This run uses the IHP SG13G2 PDK with a modified .lib file. The gates' delay, capacitance and power values were changed, so the results differ from those of the original IHP SG13G2. The other PDK files (.lef, .gds, wire RC) are unchanged.

[src/rtl/dmem_arbiter.sv]
// dmem_arbiter: round-robin two-port arbiter sequencing one-cycle accesses to a single-ported data memory
module dmem_arbiter #(
  parameter int DATA_W = 32,
  parameter int ADDR_W = 32,
  parameter int DEPTH  = 256
) (
  input  logic              clk,
  input  logic              rst_n,
  input  logic              req0,
  input  logic              req1,
  input  logic              we0,
  input  logic              we1,
  input  logic [ADDR_W-1:0] addr0,
  input  logic [ADDR_W-1:0] addr1,
  input  logic [DATA_W-1:0] wdata0,
  input  logic [DATA_W-1:0] wdata1,
  output logic              ack0,
  output logic              ack1,
  output logic [DATA_W-1:0] rdata0,
  output logic [DATA_W-1:0] rdata1,
  output logic              err0,
  output logic              err1,
  output logic              busy,
  output logic              mem_mr,
  output logic              mem_mw,
  output logic [ADDR_W-1:0] mem_addr,
  output logic [DATA_W-1:0] mem_wdata,
  input  logic [DATA_W-1:0] mem_rdata
);
  typedef enum logic [1:0] {IDLE, ACCESS, RESP} state_t;
  state_t state, state_nx;
  logic win, last_grant, we_q, err_q;
  logic any_req, gnt, g_we, g_err;
  logic [ADDR_W-1:0] g_addr;
  logic [DATA_W-1:0] g_wdata, rd;
  always_comb begin
    any_req  = req0 | req1;
    gnt      = (req0 & req1) ? ~last_grant : req1;
    g_we     = gnt ? we1 : we0;
    g_addr   = gnt ? addr1 : addr0;
    g_wdata  = gnt ? wdata1 : wdata0;
    g_err    = g_addr >= ADDR_W'(DEPTH);
    state_nx = state == IDLE   ? (any_req ? (g_err ? RESP : ACCESS) : IDLE) :
               state == ACCESS ? RESP : IDLE;
  end
  always_ff @(posedge clk or negedge rst_n) begin
    if (!rst_n) begin
      state      <= IDLE;
      win        <= 1'b0;
      last_grant <= 1'b1;
      we_q       <= 1'b0;
      err_q      <= 1'b0;
      mem_addr   <= '0;
      mem_wdata  <= '0;
    end else begin
      state <= state_nx;
      if (state == IDLE && any_req) begin
        win        <= gnt;
        last_grant <= gnt;
        we_q       <= g_we;
        err_q      <= g_err;
        // rejected addresses never reach the memory bus
        if (!g_err) begin
          mem_addr  <= g_addr;
          mem_wdata <= g_wdata;
        end
      end
    end
  end
  always_comb begin
    busy   = state != IDLE;
    mem_mr = (state == ACCESS) & ~we_q;
    mem_mw = (state == ACCESS) & we_q;
    ack0   = (state == RESP) & ~win;
    ack1   = (state == RESP) & win;
    err0   = ack0 & err_q;
    err1   = ack1 & err_q;
    rd     = (state == RESP && !we_q && !err_q) ? mem_rdata : '0;
    rdata0 = win ? '0 : rd;
    rdata1 = win ? rd : '0;
  end
endmodule

[config.mk]
export PLATFORM = ihp-sg13g2
export DESIGN_NAME = dmem_arbiter
export DESIGN_NICKNAME = d
export VERILOG_FILES = /design/src/rtl/dmem_arbiter.sv
export SDC_FILE = /design/constraint.sdc
export NUM_CORES = 1
export LEC_CHECK = 0
export ABC_AREA = 1
export BUFFER_PORTS_ARGS = -buffer_cell sg13g2_buf_1
export CORE_ASPECT_RATIO = 0.5
export CORE_MARGIN = 20
export CORE_UTILIZATION = 35
export CTS_CLUSTER_SIZE = 8
export DETAILED_ROUTE_END_ITERATION = 8
export LIB_FILES = /design/modified/sg13g2_stdcell_typ_1p20V_25C.lib
export PLACE_DENSITY = 0.75
export SYNTH_ARGS = -nofsm -noshare
export SYNTH_HDL_FRONTEND = slang
export SYNTH_SLANG_ARGS = --single-unit
[constraint.sdc]
create_clock -name clk -period 2.4 [get_ports clk]
set_clock_uncertainty 0.1 [all_clocks]
set_input_delay 0.24 -clock clk [delete_from_list [all_inputs] [get_ports clk]]
set_output_delay 0.24 -clock clk [all_outputs]
set_load 0.02 [all_outputs]
[ihp-sg13g2_excerpts/config.mk]
# Excerpt of ihp-sg13g2/config.mk
# The design's config.mk overrides what is set with ?=.
export DONT_USE_CELLS += \
sg13g2_lgcp_1 \
sg13g2_sighold \
sg13g2_slgcp_1 \
sg13g2_dfrbp_2
export IO_PLACER_V ?= Metal2
export IO_PLACER_H ?= Metal3
export MIN_ROUTING_LAYER    ?= Metal2
export MAX_ROUTING_LAYER    ?= Metal5
[ihp-sg13g2_excerpts/tech.lef]
# Excerpt of ihp-sg13g2/lef/sg13g2_tech.lef
LAYER Metal2
  TYPE ROUTING ;
  DIRECTION VERTICAL ;
  PITCH 0.48 ;
  WIDTH 0.20 ;
END Metal2
LAYER Metal3
  TYPE ROUTING ;
  DIRECTION HORIZONTAL ;
  PITCH 0.42 ;
  WIDTH 0.20 ;
END Metal3
LAYER Metal4
  TYPE ROUTING ;
  DIRECTION VERTICAL ;
  PITCH 0.48 ;
  WIDTH 0.20 ;
END Metal4
LAYER Metal5
  TYPE ROUTING ;
  DIRECTION HORIZONTAL ;
  PITCH 0.42 ;
  WIDTH 0.20 ;
END Metal5
# Excerpt of ihp-sg13g2/lef/sg13g2_stdcell.lef
SITE CoreSite
  CLASS CORE ;
  SIZE 0.48 BY 3.78 ;
END CoreSite
[ihp-sg13g2_excerpts/setRC.tcl]
# Excerpt of ihp-sg13g2/setRC.tcl
# kohm/um and pF/um, for estimates until the routed wires are extracted.
set_layer_rc -layer Metal2 -resistance 2.53519E-03 -capacitance 1.69121E-04
set_layer_rc -layer Metal3 -resistance 1.54329E-03 -capacitance 1.82832E-04
set_layer_rc -layer Metal4 -resistance 6.31424E-04 -capacitance 1.66454E-04
set_layer_rc -layer Metal5 -resistance 6.84051E-04 -capacitance 8.57431E-05
set_wire_rc -signal -resistance 2.07259E-03 -capacitance 1.73072E-04
set_wire_rc -clock -resistance 2.48603E-03 -capacitance 1.44812E-04
[ihp-sg13g2_excerpts/modified/cells.lib]
/* modified .lib (not the original values) */
/* An excerpt, not the whole library; the values are the modified ones that the flow read. Cells:
   for some kinds of gate, the type with the most instances after synthesis of run 1. Some cells of
   the worst setup path after synthesis of run 1 are included. Some of that path's arcs have their
   delay table, with only the index points near the path's slews and loads. Further tables are
   examples, with their first few index points only. Other cells, attributes and tables are omitted.
   */
/* /design/modified/sg13g2_stdcell_typ_1p20V_25C.lib (modified) */
library (sg13g2_stdcell_typ_1p20V_25C) {
  delay_model : table_lookup;
  capacitive_load_unit (1,pf);
  leakage_power_unit : "1pW";
  time_unit : "1ns";
  voltage_unit : "1V";
  input_threshold_pct_fall : 50;
  input_threshold_pct_rise : 50;
  nom_voltage : 1.2;
  output_threshold_pct_fall : 50;
  output_threshold_pct_rise : 50;
  slew_lower_threshold_pct_fall : 20;
  slew_lower_threshold_pct_rise : 20;
  slew_upper_threshold_pct_fall : 80;
  slew_upper_threshold_pct_rise : 80;
  power_lut_template (POWER_7x7ds1) {
    variable_1 : input_transition_time;
    variable_2 : total_output_net_capacitance;
  }
  lu_table_template (TIMING_DELAY_7x7ds1) {
    variable_1 : input_net_transition;
    variable_2 : total_output_net_capacitance;
  }
  power_lut_template (passive_POWER_7x1ds1) {
    variable_1 : input_transition_time;
  }
  cell (sg13g2_a21oi_1) {
    area : 9.072;
    cell_leakage_power : 137.372;
    pin (Y) {
      direction : "output";
      function : "!((A1*A2)+B1)";
      max_capacitance : 0.3;
    }
    pin (A1) {
      direction : "input";
      capacitance : 0.00277281;
    }
    pin (A2) {
      direction : "input";
      capacitance : 0.00280553;
    }
    pin (B1) {
      direction : "input";
      capacitance : 0.00264803;
    }
  }
  cell (sg13g2_a21oi_2) {
    area : 14.5152;
    pin (Y) {
      direction : "output";
      function : "!((A1*A2)+B1)";
      max_capacitance : 0.6;
      timing () {
        related_pin : "A1";
        timing_sense : negative_unate;
        timing_type : combinational;
        cell_rise (TIMING_DELAY_7x7ds1) {
          index_1 ("0.0186, 0.0966, 0.174");
          index_2 ("0.001, 0.0468");
          values ( \
            "0.0482388, 0.201728", \
            "0.0760466, 0.238309", \
            "0.0906707, 0.268964" \
          );
        }
      }
    }
    pin (A1) {
      direction : "input";
      capacitance : 0.005348;
    }
    pin (A2) {
      direction : "input";
      capacitance : 0.00559386;
    }
    pin (B1) {
      direction : "input";
      capacitance : 0.0051889;
    }
  }
  cell (sg13g2_and2_1) {
    area : 9.072;
    cell_leakage_power : 133.482;
    pin (X) {
      direction : "output";
      function : "(A*B)";
      max_capacitance : 0.3;
      timing () {
        related_pin : "A";
        timing_sense : positive_unate;
        timing_type : combinational;
        cell_rise (TIMING_DELAY_7x7ds1) {
          index_1 ("0.0186, 0.0966, 0.174");
          index_2 ("0.001, 0.0234");
          values ( \
            "0.0722643, 0.147239", \
            "0.107351, 0.183387", \
            "0.130376, 0.207313" \
          );
        }
      }
    }
    pin (A) {
      direction : "input";
      capacitance : 0.00241543;
    }
    pin (B) {
      direction : "input";
      capacitance : 0.00240931;
    }
  }
  cell (sg13g2_buf_1) {
    area : 7.2576;
    cell_leakage_power : 75.0156;
    pin (X) {
      direction : "output";
      function : "A";
      max_capacitance : 0.3;
    }
    pin (A) {
      direction : "input";
      capacitance : 0.00187861;
    }
  }
  cell (sg13g2_buf_8) {
    area : 23.5872;
    pin (X) {
      direction : "output";
      function : "A";
      max_capacitance : 2.4;
      timing () {
        related_pin : "A";
        timing_sense : positive_unate;
        timing_type : combinational;
        cell_rise (TIMING_DELAY_7x7ds1) {
          index_1 ("0.0186, 0.0966");
          index_2 ("0.001, 0.1872, 0.312");
          values ( \
            "0.0726315, 0.167324, 0.224351", \
            "0.121782, 0.218004, 0.274837" \
          );
        }
      }
    }
    pin (A) {
      direction : "input";
      capacitance : 0.0071096;
    }
  }
  cell (sg13g2_dfrbpq_1) {
    area : 48.9888;
    cell_leakage_power : 643.25;
    pin (Q) {
      direction : "output";
      function : "IQ";
      max_capacitance : 0.3;
      timing () {
        related_pin : "CLK";
        timing_sense : non_unate;
        timing_type : rising_edge;
        cell_rise (TIMING_DELAY_7x7ds1) {
          index_1 ("0.0186, 0.0966, 0.174");
          index_2 ("0.001, 0.0234");
          values ( \
            "0.289177, 0.409879", \
            "0.358684, 0.480449", \
            "0.406171, 0.527713" \
          );
        }
      }
    }
    pin (CLK) {
      direction : "input";
      capacitance : 0.00271429;
      internal_power () {
        rise_power (passive_POWER_7x1ds1) {
          index_1 ("0.0186, 0.0966");
          values ( \
            "0.00773276, 0.00746235" \
          );
        }
      }
    }
    pin (D) {
      direction : "input";
      capacitance : 0.00139123;
    }
    pin (RESET_B) {
      direction : "input";
      capacitance : 0.00498493;
    }
    ff (IQ,IQN) {
      clear : "RESET_B'";
      clocked_on : "CLK";
      next_state : "D";
    }
  }
  cell (sg13g2_inv_1) {
    area : 5.4432;
    cell_leakage_power : 64.8933;
    pin (Y) {
      direction : "output";
      function : "!(A)";
      max_capacitance : 0.3;
      timing () {
        related_pin : "A";
        timing_sense : negative_unate;
        timing_type : combinational;
        cell_fall (TIMING_DELAY_7x7ds1) {
          index_1 ("0.0186, 0.0966, 0.174");
          index_2 ("0.001, 0.0234, 0.039");
          values ( \
            "0.0216733, 0.0786415, 0.116203", \
            "0.0432558, 0.128457, 0.169475", \
            "0.0549434, 0.165566, 0.213827" \
          );
        }
      }
    }
    pin (A) {
      direction : "input";
      capacitance : 0.00246601;
    }
  }
  cell (sg13g2_nand2_2) {
    area : 10.8864;
    pin (Y) {
      direction : "output";
      function : "!(A*B)";
      max_capacitance : 0.6;
      timing () {
        related_pin : "A";
        timing_sense : negative_unate;
        timing_type : combinational;
        cell_fall (TIMING_DELAY_7x7ds1) {
          index_1 ("0.0186, 0.0966, 0.174");
          index_2 ("0.001, 0.0468");
          values ( \
            "0.0471903, 0.218428", \
            "0.0827291, 0.288805", \
            "0.102781, 0.349933" \
          );
        }
      }
    }
    pin (A) {
      direction : "input";
      capacitance : 0.00536796;
    }
    pin (B) {
      direction : "input";
      capacitance : 0.0054846;
    }
  }
  cell (sg13g2_nand2b_1) {
    area : 9.072;
    cell_leakage_power : 160.772;
    pin (Y) {
      direction : "output";
      function : "!(!A_N*B)";
      max_capacitance : 0.3;
    }
    pin (A_N) {
      direction : "input";
      capacitance : 0.00215249;
    }
    pin (B) {
      direction : "input";
      capacitance : 0.00290436;
    }
  }
  cell (sg13g2_nor3_1) {
    area : 9.072;
    cell_leakage_power : 116.953;
    pin (Y) {
      direction : "output";
      function : "!(A+B+C)";
      max_capacitance : 0.3;
      timing () {
        related_pin : "A";
        timing_sense : negative_unate;
        timing_type : combinational;
        cell_rise (TIMING_DELAY_7x7ds1) {
          index_1 ("0.0186, 0.0966");
          index_2 ("0.001, 0.0234, 0.039");
          values ( \
            "0.132039, 0.474035, 0.708884", \
            "0.176025, 0.521132, 0.756717" \
          );
        }
      }
      internal_power () {
        related_pin : "C";
        rise_power (POWER_7x7ds1) {
          index_1 ("0.0186, 0.0966");
          index_2 ("0.001, 0.0234, 0.039");
          values ( \
            "0.00223671, 0.00248275, 0.0024779", \
            "0.00213506, 0.00232121, 0.00233256" \
          );
        }
      }
    }
    pin (A) {
      direction : "input";
      capacitance : 0.00298087;
    }
    pin (B) {
      direction : "input";
      capacitance : 0.00299204;
    }
    pin (C) {
      direction : "input";
      capacitance : 0.00286977;
    }
  }
  cell (sg13g2_o21ai_1) {
    area : 9.072;
    cell_leakage_power : 107.644;
    pin (Y) {
      direction : "output";
      function : "!((A1+A2)*B1)";
      max_capacitance : 0.3;
      timing () {
        related_pin : "A1";
        timing_sense : negative_unate;
        timing_type : combinational;
        cell_rise (TIMING_DELAY_7x7ds1) {
          index_1 ("0.0186, 0.0966, 0.174");
          index_2 ("0.001, 0.0234");
          values ( \
            "0.0802098, 0.268352", \
            "0.114418, 0.307238", \
            "0.136661, 0.340518" \
          );
        }
      }
      internal_power () {
        related_pin : "B1";
        rise_power (POWER_7x7ds1) {
          index_1 ("0.0186, 0.0966");
          index_2 ("0.001, 0.0234, 0.039");
          values ( \
            "0.00122556, 0.00159721, 0.00159169", \
            "0.00111457, 0.0014264, 0.00145461" \
          );
        }
      }
    }
    pin (A1) {
      direction : "input";
      capacitance : 0.00289953;
    }
    pin (A2) {
      direction : "input";
      capacitance : 0.00287292;
    }
    pin (B1) {
      direction : "input";
      capacitance : 0.00276028;
    }
  }
  cell (sg13g2_or2_1) {
    area : 9.072;
    cell_leakage_power : 135.576;
    pin (X) {
      direction : "output";
      function : "(A+B)";
      max_capacitance : 0.3;
      timing () {
        related_pin : "A";
        timing_sense : positive_unate;
        timing_type : combinational;
        cell_rise (TIMING_DELAY_7x7ds1) {
          index_1 ("0.0186, 0.0966");
          index_2 ("0.001, 0.0234");
          values ( \
            "0.0586214, 0.127235", \
            "0.0972716, 0.166429" \
          );
        }
      }
    }
    pin (A) {
      direction : "input";
      capacitance : 0.00187625;
    }
    pin (B) {
      direction : "input";
      capacitance : 0.00174581;
    }
  }
}
The following results are with the modified .lib, not the original.
* Use of the excerpt's cells after synthesis of run 1 *
cells by type
  cell type                      number  area (µm²)
  dfrbpq_1                       70      3,429.2
  nor3_1                         65      589.7
  o21ai_1                        56      508.0
  inv_1                          54      293.9
  a21oi_1                        48      435.5
  nand2b_1                       47      426.4
  a21oi_2                        39      566.1
  buf_1                          28      203.2
  and2_1                         18      163.3
  or2_1                          8       72.6
  buf_8                          6       141.5
  nand2_2                        4       43.5
  types not in the excerpt (12)  68      896.2
  all cells                      511     7,769.1

* Slew, load and delay along the worst setup path after synthesis of run 1 *
No wires, ideal clock.

launch
  kind = register to register
  clock arrival at the launching flip-flop = 0.0000 ns

arcs
  cell type  arc       edge in and out  slew at the input (ns)  fanout  load capacitance (pF)  arc delay (ns)  arrival at the output (ns)
  dfrbpq_1   CLK -> Q  rise -> rise     0.0000                  2       0.0050                 0.2941          0.2941
  inv_1      A -> Y    rise -> fall     0.0602                  1       0.0054                 0.0473          0.3414
  a21oi_2    A1 -> Y   fall -> rise     0.0336                  2       0.0104                 0.0855          0.4270
  buf_8      A -> X    rise -> rise     0.0772                  10      0.0562                 0.1380          0.5650
  buf_16     A -> X    rise -> rise     0.0562                  10      0.0363                 0.1055          0.6705
  nand2_2    A -> Y    rise -> fall     0.0321                  1       0.0028                 0.0603          0.7308
  a22oi_1    A2 -> Y   fall -> rise     0.0409                  1       0.0025                 0.0888          0.8196
  and2_1     B -> X    rise -> rise     0.0707                  1       0.0025                 0.1047          0.9243
  and2_1     B -> X    rise -> rise     0.0284                  1       0.0024                 0.0863          1.0106
  and3_1     C -> X    rise -> rise     0.0269                  1       0.0072                 0.1384          1.1491
  buf_8      A -> X    rise -> rise     0.0525                  6       0.0140                 0.1007          1.2498
  and2_1     A -> X    rise -> rise     0.0289                  1       0.0072                 0.0978          1.3475
  buf_8      A -> X    rise -> rise     0.0482                  3       0.0288                 0.1055          1.4530
  buf_16     A -> X    rise -> rise     0.0378                  10      0.0754                 0.1040          1.5571
  buf_16     A -> X    rise -> rise     0.0433                  10      0.0530                 0.1017          1.6588
  a21oi_2    A1 -> Y   rise -> fall     0.0366                  1       0.0014                 0.0490          1.7078

end of the path
  arrival = 1.7078 ns
  data required time = 2.0677 ns
  path slack = 0.3599 ns

The following results are with the modified .lib, not the original.
==> results.toml, run 1 <==
[status]
status = "finished with violations"
violations = "fanout limit, setup timing"

[logic_synthesis]
syn_avg_cell_area_sq_um = 15.2
ys_ff_latch = 70
seq_area_frac_synth_pct = 44.1
netlist_area_sq_um = 7770
synth_ff_type = "dfrbpq_1"
syn-num-nets = 677
synth_top_area_share_pct = 44.1
synthDistinctLibCells = 24
synth.most_common_cell = "dfrbpq_1"
synth_cells = 511
yosys.area.top_type = "dfrbpq_1"
ys_warn_count = 1
synth_common_cells = "dfrbpq_1, nor3_1, o21ai_1"
synth_area_leaders = "dfrbpq_1, nor3_1, a21oi_2"

[placed_design]
dpl.hpwl_mm = 21.1
dp_slack_ns = -0.0537
port_buffers = 300
placed_area_sq_um = 9950
dp_cells = 859
gp_congestion = 0.514

[floorplanning]
die-area_sq_um = 36400
pin_count = 301
coreArea_sq_um = 21500
die_x_um = 251
start_util_pct = 36.2
die_height_um = 145
taps = 0
rows = 27

[drt]
viasPerCell = 5.45
wirelength_mm = 25.1
firstDrtPassIters = 5
drt_iter0_markers = 333
routed-via-count = 4859
wl_per_cell_um = 28.2
drc = 0
antenna_left = 0

[layout]
fill_cells = 1193
layout.nets = 1049
regArea_sq_um = 3430
finalNonFillerCells = 891
final_util_pct = 54.5
area_delta_synth_final_pct = 50.4
antennaDiodeCount = 0
multi_input_area_sq_um = 3460
drive_above_1_share_pct = 18.4
final_area_sq_um = 11700

[timing]
slew_violations = 0
fin_crit_ns = 2.41
fin_setup_tns_ns = -0.00756
drv_fanout = 1
slew_headroom_pct = 87.4
setup_viol = 1
min_period_over_period_pct = 100
worst_pin_slew_ns = 0.315
hold_viol_final = 0
timing.final.ws_setup_ns = -0.00756
rsz0062_at_grt = "yes"
fmax_mhz = 415

[global_routing]
antenna_found_initial = 0
grt_pass1_wl_mm = 36.0
gr-total-overflow = 0
grt_max_degree = 17
grt.total_usage_pct = 8.68
grt_pass1_vias = 4736

[clock_tree]
ctsLongestPathBuffers = 2
h-tree-depth = 4
clk_pin_slew_ns = 0.04
insertion_delay_ns = 0.36
cts_tree = "done"
clockRootBuffer = "buf_8"
cts_sinks = 70
numCtsBuffers = 17

[power_and_ir_drop]
intPower_mw = 2.27
p_clk_share_pct = 49.1
ir_drop_v = 0.00309
pwr-share-seq_pct = 38.7
power.switching_mw = 0.608
power_leakage_nw = 484
power_switching_share_pct = 21.1
power_frac_comb_pct = 12.2
powerDensity_nw_per_um2 = 247

[critical_path]
worstPathCellList = "inv_1, a21oi_2, buf_8, buf_8, nand2b_1, o21ai_1, and2_1, and2_1, and2_1, and3_2, and2_2, buf_8, buf_1, a21oi_2"
critPathMaxFanout = 7
crit_arrival_ns = 2.44
cp_slowest_stage_delay_ns = 0.34
crit_type = "flop to flop"
crit_slowest_cell = "dfrbpq_1"
start_kind = "flop"
worst_ep_required_time_ns = 2.43
end_kind = "flop"

[run]
maxCapViolations = 0

[min_path]
hold_path_class = "input pin to flop"
repair_timing:
item / 4_1_cts / 5_1_grt
pin swaps: 0 / 4
setup buffers: 0 / 5
gates resized for setup: 17 / 101
setup endpoints to repair: 60 / 93
hold buffers: 0 / 0
state kept, by name, indices dropped and copies added (netlist names):
register	cells
err_q	1
mem_wdata	32
we_q	1
win	1
last_grant	1
state	2
mem_addr	32
metrics by stage:
step | power, mW | hold slack [ns]
after floorplan | 1.32 | 0.319
after global placement | 1.44 | 0.368
after detailed placement | 1.45 | 0.369
after CTS | 2.87 | 0.0682
after global routing | 2.99 | 0.0911
final | 2.88 | 0.0975
kinds of logic after synthesis:
kind of cell / after synthesis / share of synthesized area, %
and+or+nand+nor: 192 / 22.7
AOI/OAI and AO/OA: 148 / 20.2
buffers and inverters: 101 / 13.1
DFF: 70 / 44.1
cell type report:
| type | count | area share, % |
|---|---|---|
| clock buffer | 27 | 7.66 |
| multi-input combinational | 340 | 29.6 |
| inverter | 55 | 2.58 |
| timing repair buffer | 399 | 30.8 |
| sequential | 70 | 29.3 |
cells in the final DEF (no fill, tap or decap):
| cell type | instances |
|---|---|
| a21o_1 | 1 |
| a21oi_1 | 45 |
| a21oi_2 | 42 |
| a22oi_1 | 4 |
| and2_1 | 17 |
| and2_2 | 1 |
| and3_2 | 1 |
| buf_1 | 337 |
| buf_16 | 28 |
| buf_2 | 37 |
| buf_4 | 14 |
| buf_8 | 10 |
| dfrbpq_1 | 70 |
| inv_1 | 54 |
| inv_2 | 1 |
| nand2_1 | 10 |
| nand2_2 | 5 |
| nand2b_1 | 47 |
| nand2b_2 | 7 |
| nand3_1 | 1 |
| nor2_1 | 5 |
| nor2_2 | 1 |
| nor2b_1 | 21 |
| nor2b_2 | 3 |
| nor3_1 | 51 |
| nor3_2 | 14 |
| o21ai_1 | 56 |
| or2_1 | 8 |
routing by layer:
| layer | track usage [%] | wire [um] |
|---|---|---|
| Metal3 | 9.96 | 7590 |
| Metal2 | 26.1 | 16200 |
| Metal4 | 0.441 | 1290 |
| Metal5 | 0 | 0 |
power groups by stage:
stage	registers, mW	logic [mW]	clock network, mW
after global placement	1.13	0.315	0
after detailed placement	1.13	0.327	0
after CTS	1.11	0.329	1.43
after floorplan	1.13	0.193	0
after global routing	1.11	0.395	1.48
final	1.11	0.352	1.41
final timing paths:
check,startpoint,to,slack [ns],cells after the start
setup / recovery,last_grant$_DFFE_PN1P_,mem_addr[1]$_DFFE_PN0P_,-0.008,14
hold / removal,we0,we_q$_DFFE_PN0P_,0.1,3
setup reg to reg,last_grant$_DFFE_PN1P_,mem_addr[1]$_DFFE_PN0P_,-0.008,14
hold reg to reg,mem_addr[7]$_DFFE_PN0P_,mem_addr[7]$_DFFE_PN0P_,0.39,2
max in group asynchronous,rst_n,mem_wdata[30]$_DFFE_PN0P_,1.22,3
min in group asynchronous,rst_n,mem_addr[9]$_DFFE_PN0P_,0.33,1
worst max-delay path, delay by kind of cell (launching register included):
family	cells	cell delay, ns
flip-flops	1	0.34
AND/OR/NAND/NOR	6	0.81
AO/OA/AOI/OAI	3	0.34
buffers and inverters	5	0.60
(Power assumes the default switching activity.)
==> run 2: changes to the inputs <==
CORE_UTILIZATION = 46   (was 35)
GPL_ROUTABILITY_DRIVEN = 0   (was unset)
PLACE_DENSITY = 0.92   (was 0.75)
The following results are with the modified .lib, not the original.
==> run 2 against run 1 <==
Effect of this change:
- the flow still finishes with violations (fanout limit, setup timing)
- register-to-register slack lost 0.06 ns
- sequential power is essentially flat
- critical path depth shrank 1
- worst hold slack lost 0.0029 ns
- die area shrank 19%
- total power grew 1.0%
- setup slack lost 0.063 ns
- maximum frequency shrank 2.6%
- core utilization grew 19 points
- cell count grew 0.56%
- sequential cell count is the same
- largest cell class is now multi-input combinational cells
==> results.toml, run 2 (same netlist as run 1, synthesis figures left out) <==
[layout]
reg_top3 = "mem_addr x32, mem_wdata x32, state x2"
mostFrequentLayoutCells = "buf_1, dfrbpq_1, buf_2"
final_common_cell = "buf_1"
antennaDiodeCount = 0
layout.nets = 1054
final_area_sq_um = 11700
final_util_pct = 73.6
area_delta_synth_final_pct = 51.1
drive_above_1_share_pct = 23.9
fill_cells = 635

[clock_tree]
insertion_delay_ns = 0.36
clockRootBuffer = "buf_8"
h-tree-depth = 4
numCtsBuffers = 17
cts_tree = "done"
cts_sinks = 70
ctsLongestPathBuffers = 2
clk_pin_slew_ns = 0.04

[drt]
drc = 0
viasPerCell = 5.95
routed-via-count = 5335
antenna_left = 0
firstDrtPassIters = 5
drt_iter0_markers = 515
wirelength_mm = 27.6
wl_per_cell_um = 30.8

[power_and_ir_drop]
power_mw = 2.91
power_leakage_nw = 287
powerDensity_nw_per_um2 = 248
ir_drop_v = 0.00530

[min_path]
min_to = "mem_wdata[22]$_DFFE_PN0P_"
hold_start = "wdata0[22]"
holdPathStages = 3
hold_path_class = "input pin to flop"

[critical_path]
end_kind = "flop"
worstReg2RegStart = "last_grant$_DFFE_PN1P_"
critPathMaxFanout = 8
crit_type = "flop to flop"
start_kind = "flop"
worst_ep_required_time_ns = 2.43
crit_arrival_ns = 2.51
crit_start = "last_grant$_DFFE_PN1P_"
r2r_cells = 13
r2r_end = "mem_addr[27]$_DFFE_PN0P_"
rrSetupSlack_ns = -0.07

[placed_design]
placed_area_sq_um = 9960
port_buffers = 300
dp_slack_ns = -0.0328
dpl.hpwl_mm = 20.6

[global_routing]
grt_pass1_vias = 4721
antenna_found_initial = 0
grt_max_degree = 17
grt.total_usage_pct = 10.4
grt_pass1_wl_mm = 34.7
gr-total-overflow = 0

[timing]
rsz0062_at_grt = "yes"
slew_headroom_pct = 84.8
timing.final.ws_setup_ns = -0.0706
fin_crit_ns = 2.47
min_period_over_period_pct = 103
setup_viol = 66
worst_pin_slew_ns = 0.382
fmax_mhz = 405
slew_violations = 0
hold_viol_final = 0
drv_fanout = 1

[floorplanning]
taps = 0
die-area_sq_um = 29500
start_util_pct = 48.7
die_height_um = 132
rows = 23
die_x_um = 224
pin_count = 301
coreArea_sq_um = 15900

[run]
maxCapViolations = 0

[status]
status = "finished with violations"
violations = "fanout limit, setup timing"
run 2: final cells by class:
| class | count | area, sq um | share of cell area (%) |
|---|---|---|---|
| multi-input combinational | 340 | 3600 | 30.7 |
| sequential | 70 | 3430 | 29.2 |
| timing repair buffer | 404 | 3510 | 29.9 |
| clock buffer | 27 | 894 | 7.62 |
| inverter | 55 | 303 | 2.58 |
run 2: critical path, cell delays in order (launching register included):
cell	delay (ns)
dfrbpq_1	0.35
inv_1	0.07
a21oi_2	0.20
buf_8	0.17
buf_4	0.15
nand2b_2	0.09
a21oi_1	0.13
and2_1	0.15
and2_1	0.11
and3_2	0.20
and2_2	0.18
buf_8	0.15
buf_8	0.11
nor2b_1	0.07
run 2: worst max path at each step:
stage,end,cells past startpoint
after floorplan,mem_wdata[10]$_DFFE_PN0P_,15
after global placement,mem_addr[29]$_DFFE_PN0P_,14
after detailed placement,mem_wdata[20]$_DFFE_PN0P_,13
after CTS,rdata1[10],8
after global routing,rdata1[7],8
final,mem_addr[27]$_DFFE_PN0P_,13
run 2: where the power goes:
part           internal, mW  switching, mW
sequential             1.11        0.00617
clock                  1.03          0.374
combinational         0.138          0.247
run 2: stage by stage:
stage	hold WS, ns	std cells	setup TNS (ns)
2_1_floorplan	0.319	511	0
3_3_place_gp	0.364	860	0
3_5_place_dp	0.367	860	-0.276
4_1_cts	0.0796	888	0
5_1_grt	0.0838	896	-9.02
6_report	0.0946	896	-2.94
run 2: what timing repair did:
item / 4_1_cts / 5_1_grt
hold buffers: 0 / 0
endpoints found under the setup margin: 87 / 117
pin swaps: 1 / 6
gates cloned: 0 / 0
setup buffers: 1 / 8
resized for setup: 12 / 153
hold endpoints to repair: 0 / 0
run 2: layer usage:
layer   vias up  track usage [%]  wire (um)
Metal1     2507                -          -
Metal3      337             13.0       9180
Metal4        8            0.634       2900
Metal2     2483             30.2      15500
Metal5        -                0         39
==> run 3: changes to the inputs <==
CORE_ASPECT_RATIO = 2   (was 0.5)
The following results are with the modified .lib, not the original.
==> run 3 against run 2 <==
Effect of this change:
- the run still ends with fanout limit, setup timing unresolved
- critical path type is now flop to output port
- first-iteration DRC count shrank 18%
- maximum frequency up 1.5%
- largest cell class is now buffers
- largest power group unchanged
- setup slack gained 0.035 ns
- via count is 2.6% lower
- die area unchanged
- sequential cell count unchanged
- critical path depth shrank 4
- total power barely moved
- core utilization is 1.6 points higher
==> results.toml, run 3 (same netlist as run 1, synthesis figures left out) <==
[global_routing]
grt_max_degree = 17
grt_pass1_vias = 4508
gr-total-overflow = 0
grt_pass1_wl_mm = 34.4
antenna_found_initial = 0
grt.total_usage_pct = 10.8

[timing]
drv_fanout = 1
worst_pin_slew_ns = 0.428
fin_setup_tns_ns = -0.127
slew_headroom_pct = 82.9
fin_crit_ns = 2.44
slew_violations = 0
hold_viol_final = 0
fmax_mhz = 411
rsz0062_at_grt = "yes"
setup_viol = 6
worst_hold_slack_ns = 0.0957
timing.final.ws_setup_ns = -0.0352
min_period_over_period_pct = 101

[floorplanning]
pin_count = 301
die-area_sq_um = 29500
coreArea_sq_um = 16300
die_x_um = 132
rows = 47
taps = 0
die_height_um = 224
start_util_pct = 47.7

[status]
violations = "fanout limit, setup timing"
status = "finished with violations"

[drt]
wl_metal4_mm = 1.87
viasPerCell = 5.75
antenna_left = 0
wirelength_mm = 27.3
drc = 0
wl_per_cell_um = 30.2
drt_iter0_markers = 420
firstDrtPassIters = 5
routed-via-count = 5198
wirelength_metal2_mm = 14.2
dr_wl_metal3_mm = 11.2

[critical_path]
cp_slowest_stage_delay_ns = 0.37
end_kind = "output port"
worstPathCellList = "inv_2, nor2_2, nand3_1, buf_2, buf_1, buf_1, buf_8, nor3_1, buf_2"
worst_ep_required_time_ns = 2.06
critPathMaxFanout = 8
start_kind = "flop"
crit_slowest_cell = "dfrbpq_2"
crit_start = "state[1]$_DFF_PN0_"
crit_type = "flop to output port"
crit_arrival_ns = 2.10
worstReg2RegStart = "last_grant$_DFFE_PN1P_"

[layout]
fill_cells = 679
reg_top3 = "mem_addr x32, mem_wdata x32, state x2"
drive_above_1_share_pct = 25.6
area_delta_synth_final_pct = 57.6
mostFrequentLayoutCells = "buf_1, dfrbpq_1, buf_2"
final_area_sq_um = 12200
final_util_pct = 75.2
layout.nets = 1062
final_common_cell = "buf_1"
antennaDiodeCount = 0

[placed_design]
placed_area_sq_um = 10000
port_buffers = 300
dpl.hpwl_mm = 20.4

[power_and_ir_drop]
power_leakage_nw = 286
power_mw = 2.91
ir_drop_v = 0.00190
powerDensity_nw_per_um2 = 238

[clock_tree]
numCtsBuffers = 17
cts_sinks = 70
clk_pin_slew_ns = 0.04
clockRootBuffer = "buf_8"
ctsLongestPathBuffers = 2
cts_hold_buf = 0
insertion_delay_ns = 0.36
cts_tree = "done"
h-tree-depth = 4

[min_path]
hold_path_class = "input pin to flop"
hold_start = "wdata0[19]"

[run]
maxCapViolations = 0
run 3: cell count changes in the layout (fill, tap and decap cells not counted), sizes merged:
| cell | previous run | this run |
|---|---|---|
| buf | 431 | 439 |
run 3: path summary, 6_finish.rpt:
check | endpoint | slack, ns | cells past startpoint
max in group asynchronous | mem_addr[16]$_DFFE_PN0P_ | 1.31 | 3
max | rdata1[16] | -0.04 | 9
min reg2reg | mem_addr[1]$_DFFE_PN0P_ | 0.39 | 2
min | mem_wdata[19]$_DFFE_PN0P_ | 0.1 | 3
max reg2reg | mem_addr[17]$_DFFE_PN0P_ | 0 | 15
min in group asynchronous | mem_addr[11]$_DFFE_PN0P_ | 0.21 | 1
run 3: area by class of cell:
cell class / instances / area, sq um / area share, %
multi-input combinational: 340 / 3670 / 30.0
timing repair buffer: 412 / 3940 / 32.2
clock buffer: 27 / 894 / 7.30
inverter: 55 / 303 / 2.47
sequential: 70 / 3430 / 28.0
run 3: report_power, final:
part / switching [mW] / total [mW] / internal (mW)
Combinational: 0.249 / 0.381 / 0.132
Sequential: 0.00602 / 1.12 / 1.11
Clock: 0.381 / 1.41 / 1.03
Total: 0.636 / 2.91 / 2.28
run 3: per-stage QoR:
stage / instances / worst slack, ns
floorplan: 511 / 0.360
finish: 904 / -0.0352
global placement: 863 / 0.0337
detailed placement: 866 / -0.124
global route: 904 / -0.205
CTS: 896 / -0.0183
run 3: repair_timing:
item / CTS / global route
resized for setup: 27 / 173
pin swaps: 1 / 2
hold endpoints to repair: 0 / 0
setup buffers: 3 / 10
endpoints found under the setup margin: 130 / 114
run 3: critical path: cells and delay by family (launching register included):
kind,cells,cell delay (ns)
buf+inv,6,0.85
simple gates,3,0.53
flops,1,0.37
run 3: layer usage:
metal   up-vias  global-route usage, %  part of all wire, %
Metal1     2530                      -                    -
Metal2     2381                   29.0                   52
Metal3      283                   15.2                   41
Metal4        4                  0.533                  6.8
Metal5        -                      0                0.029
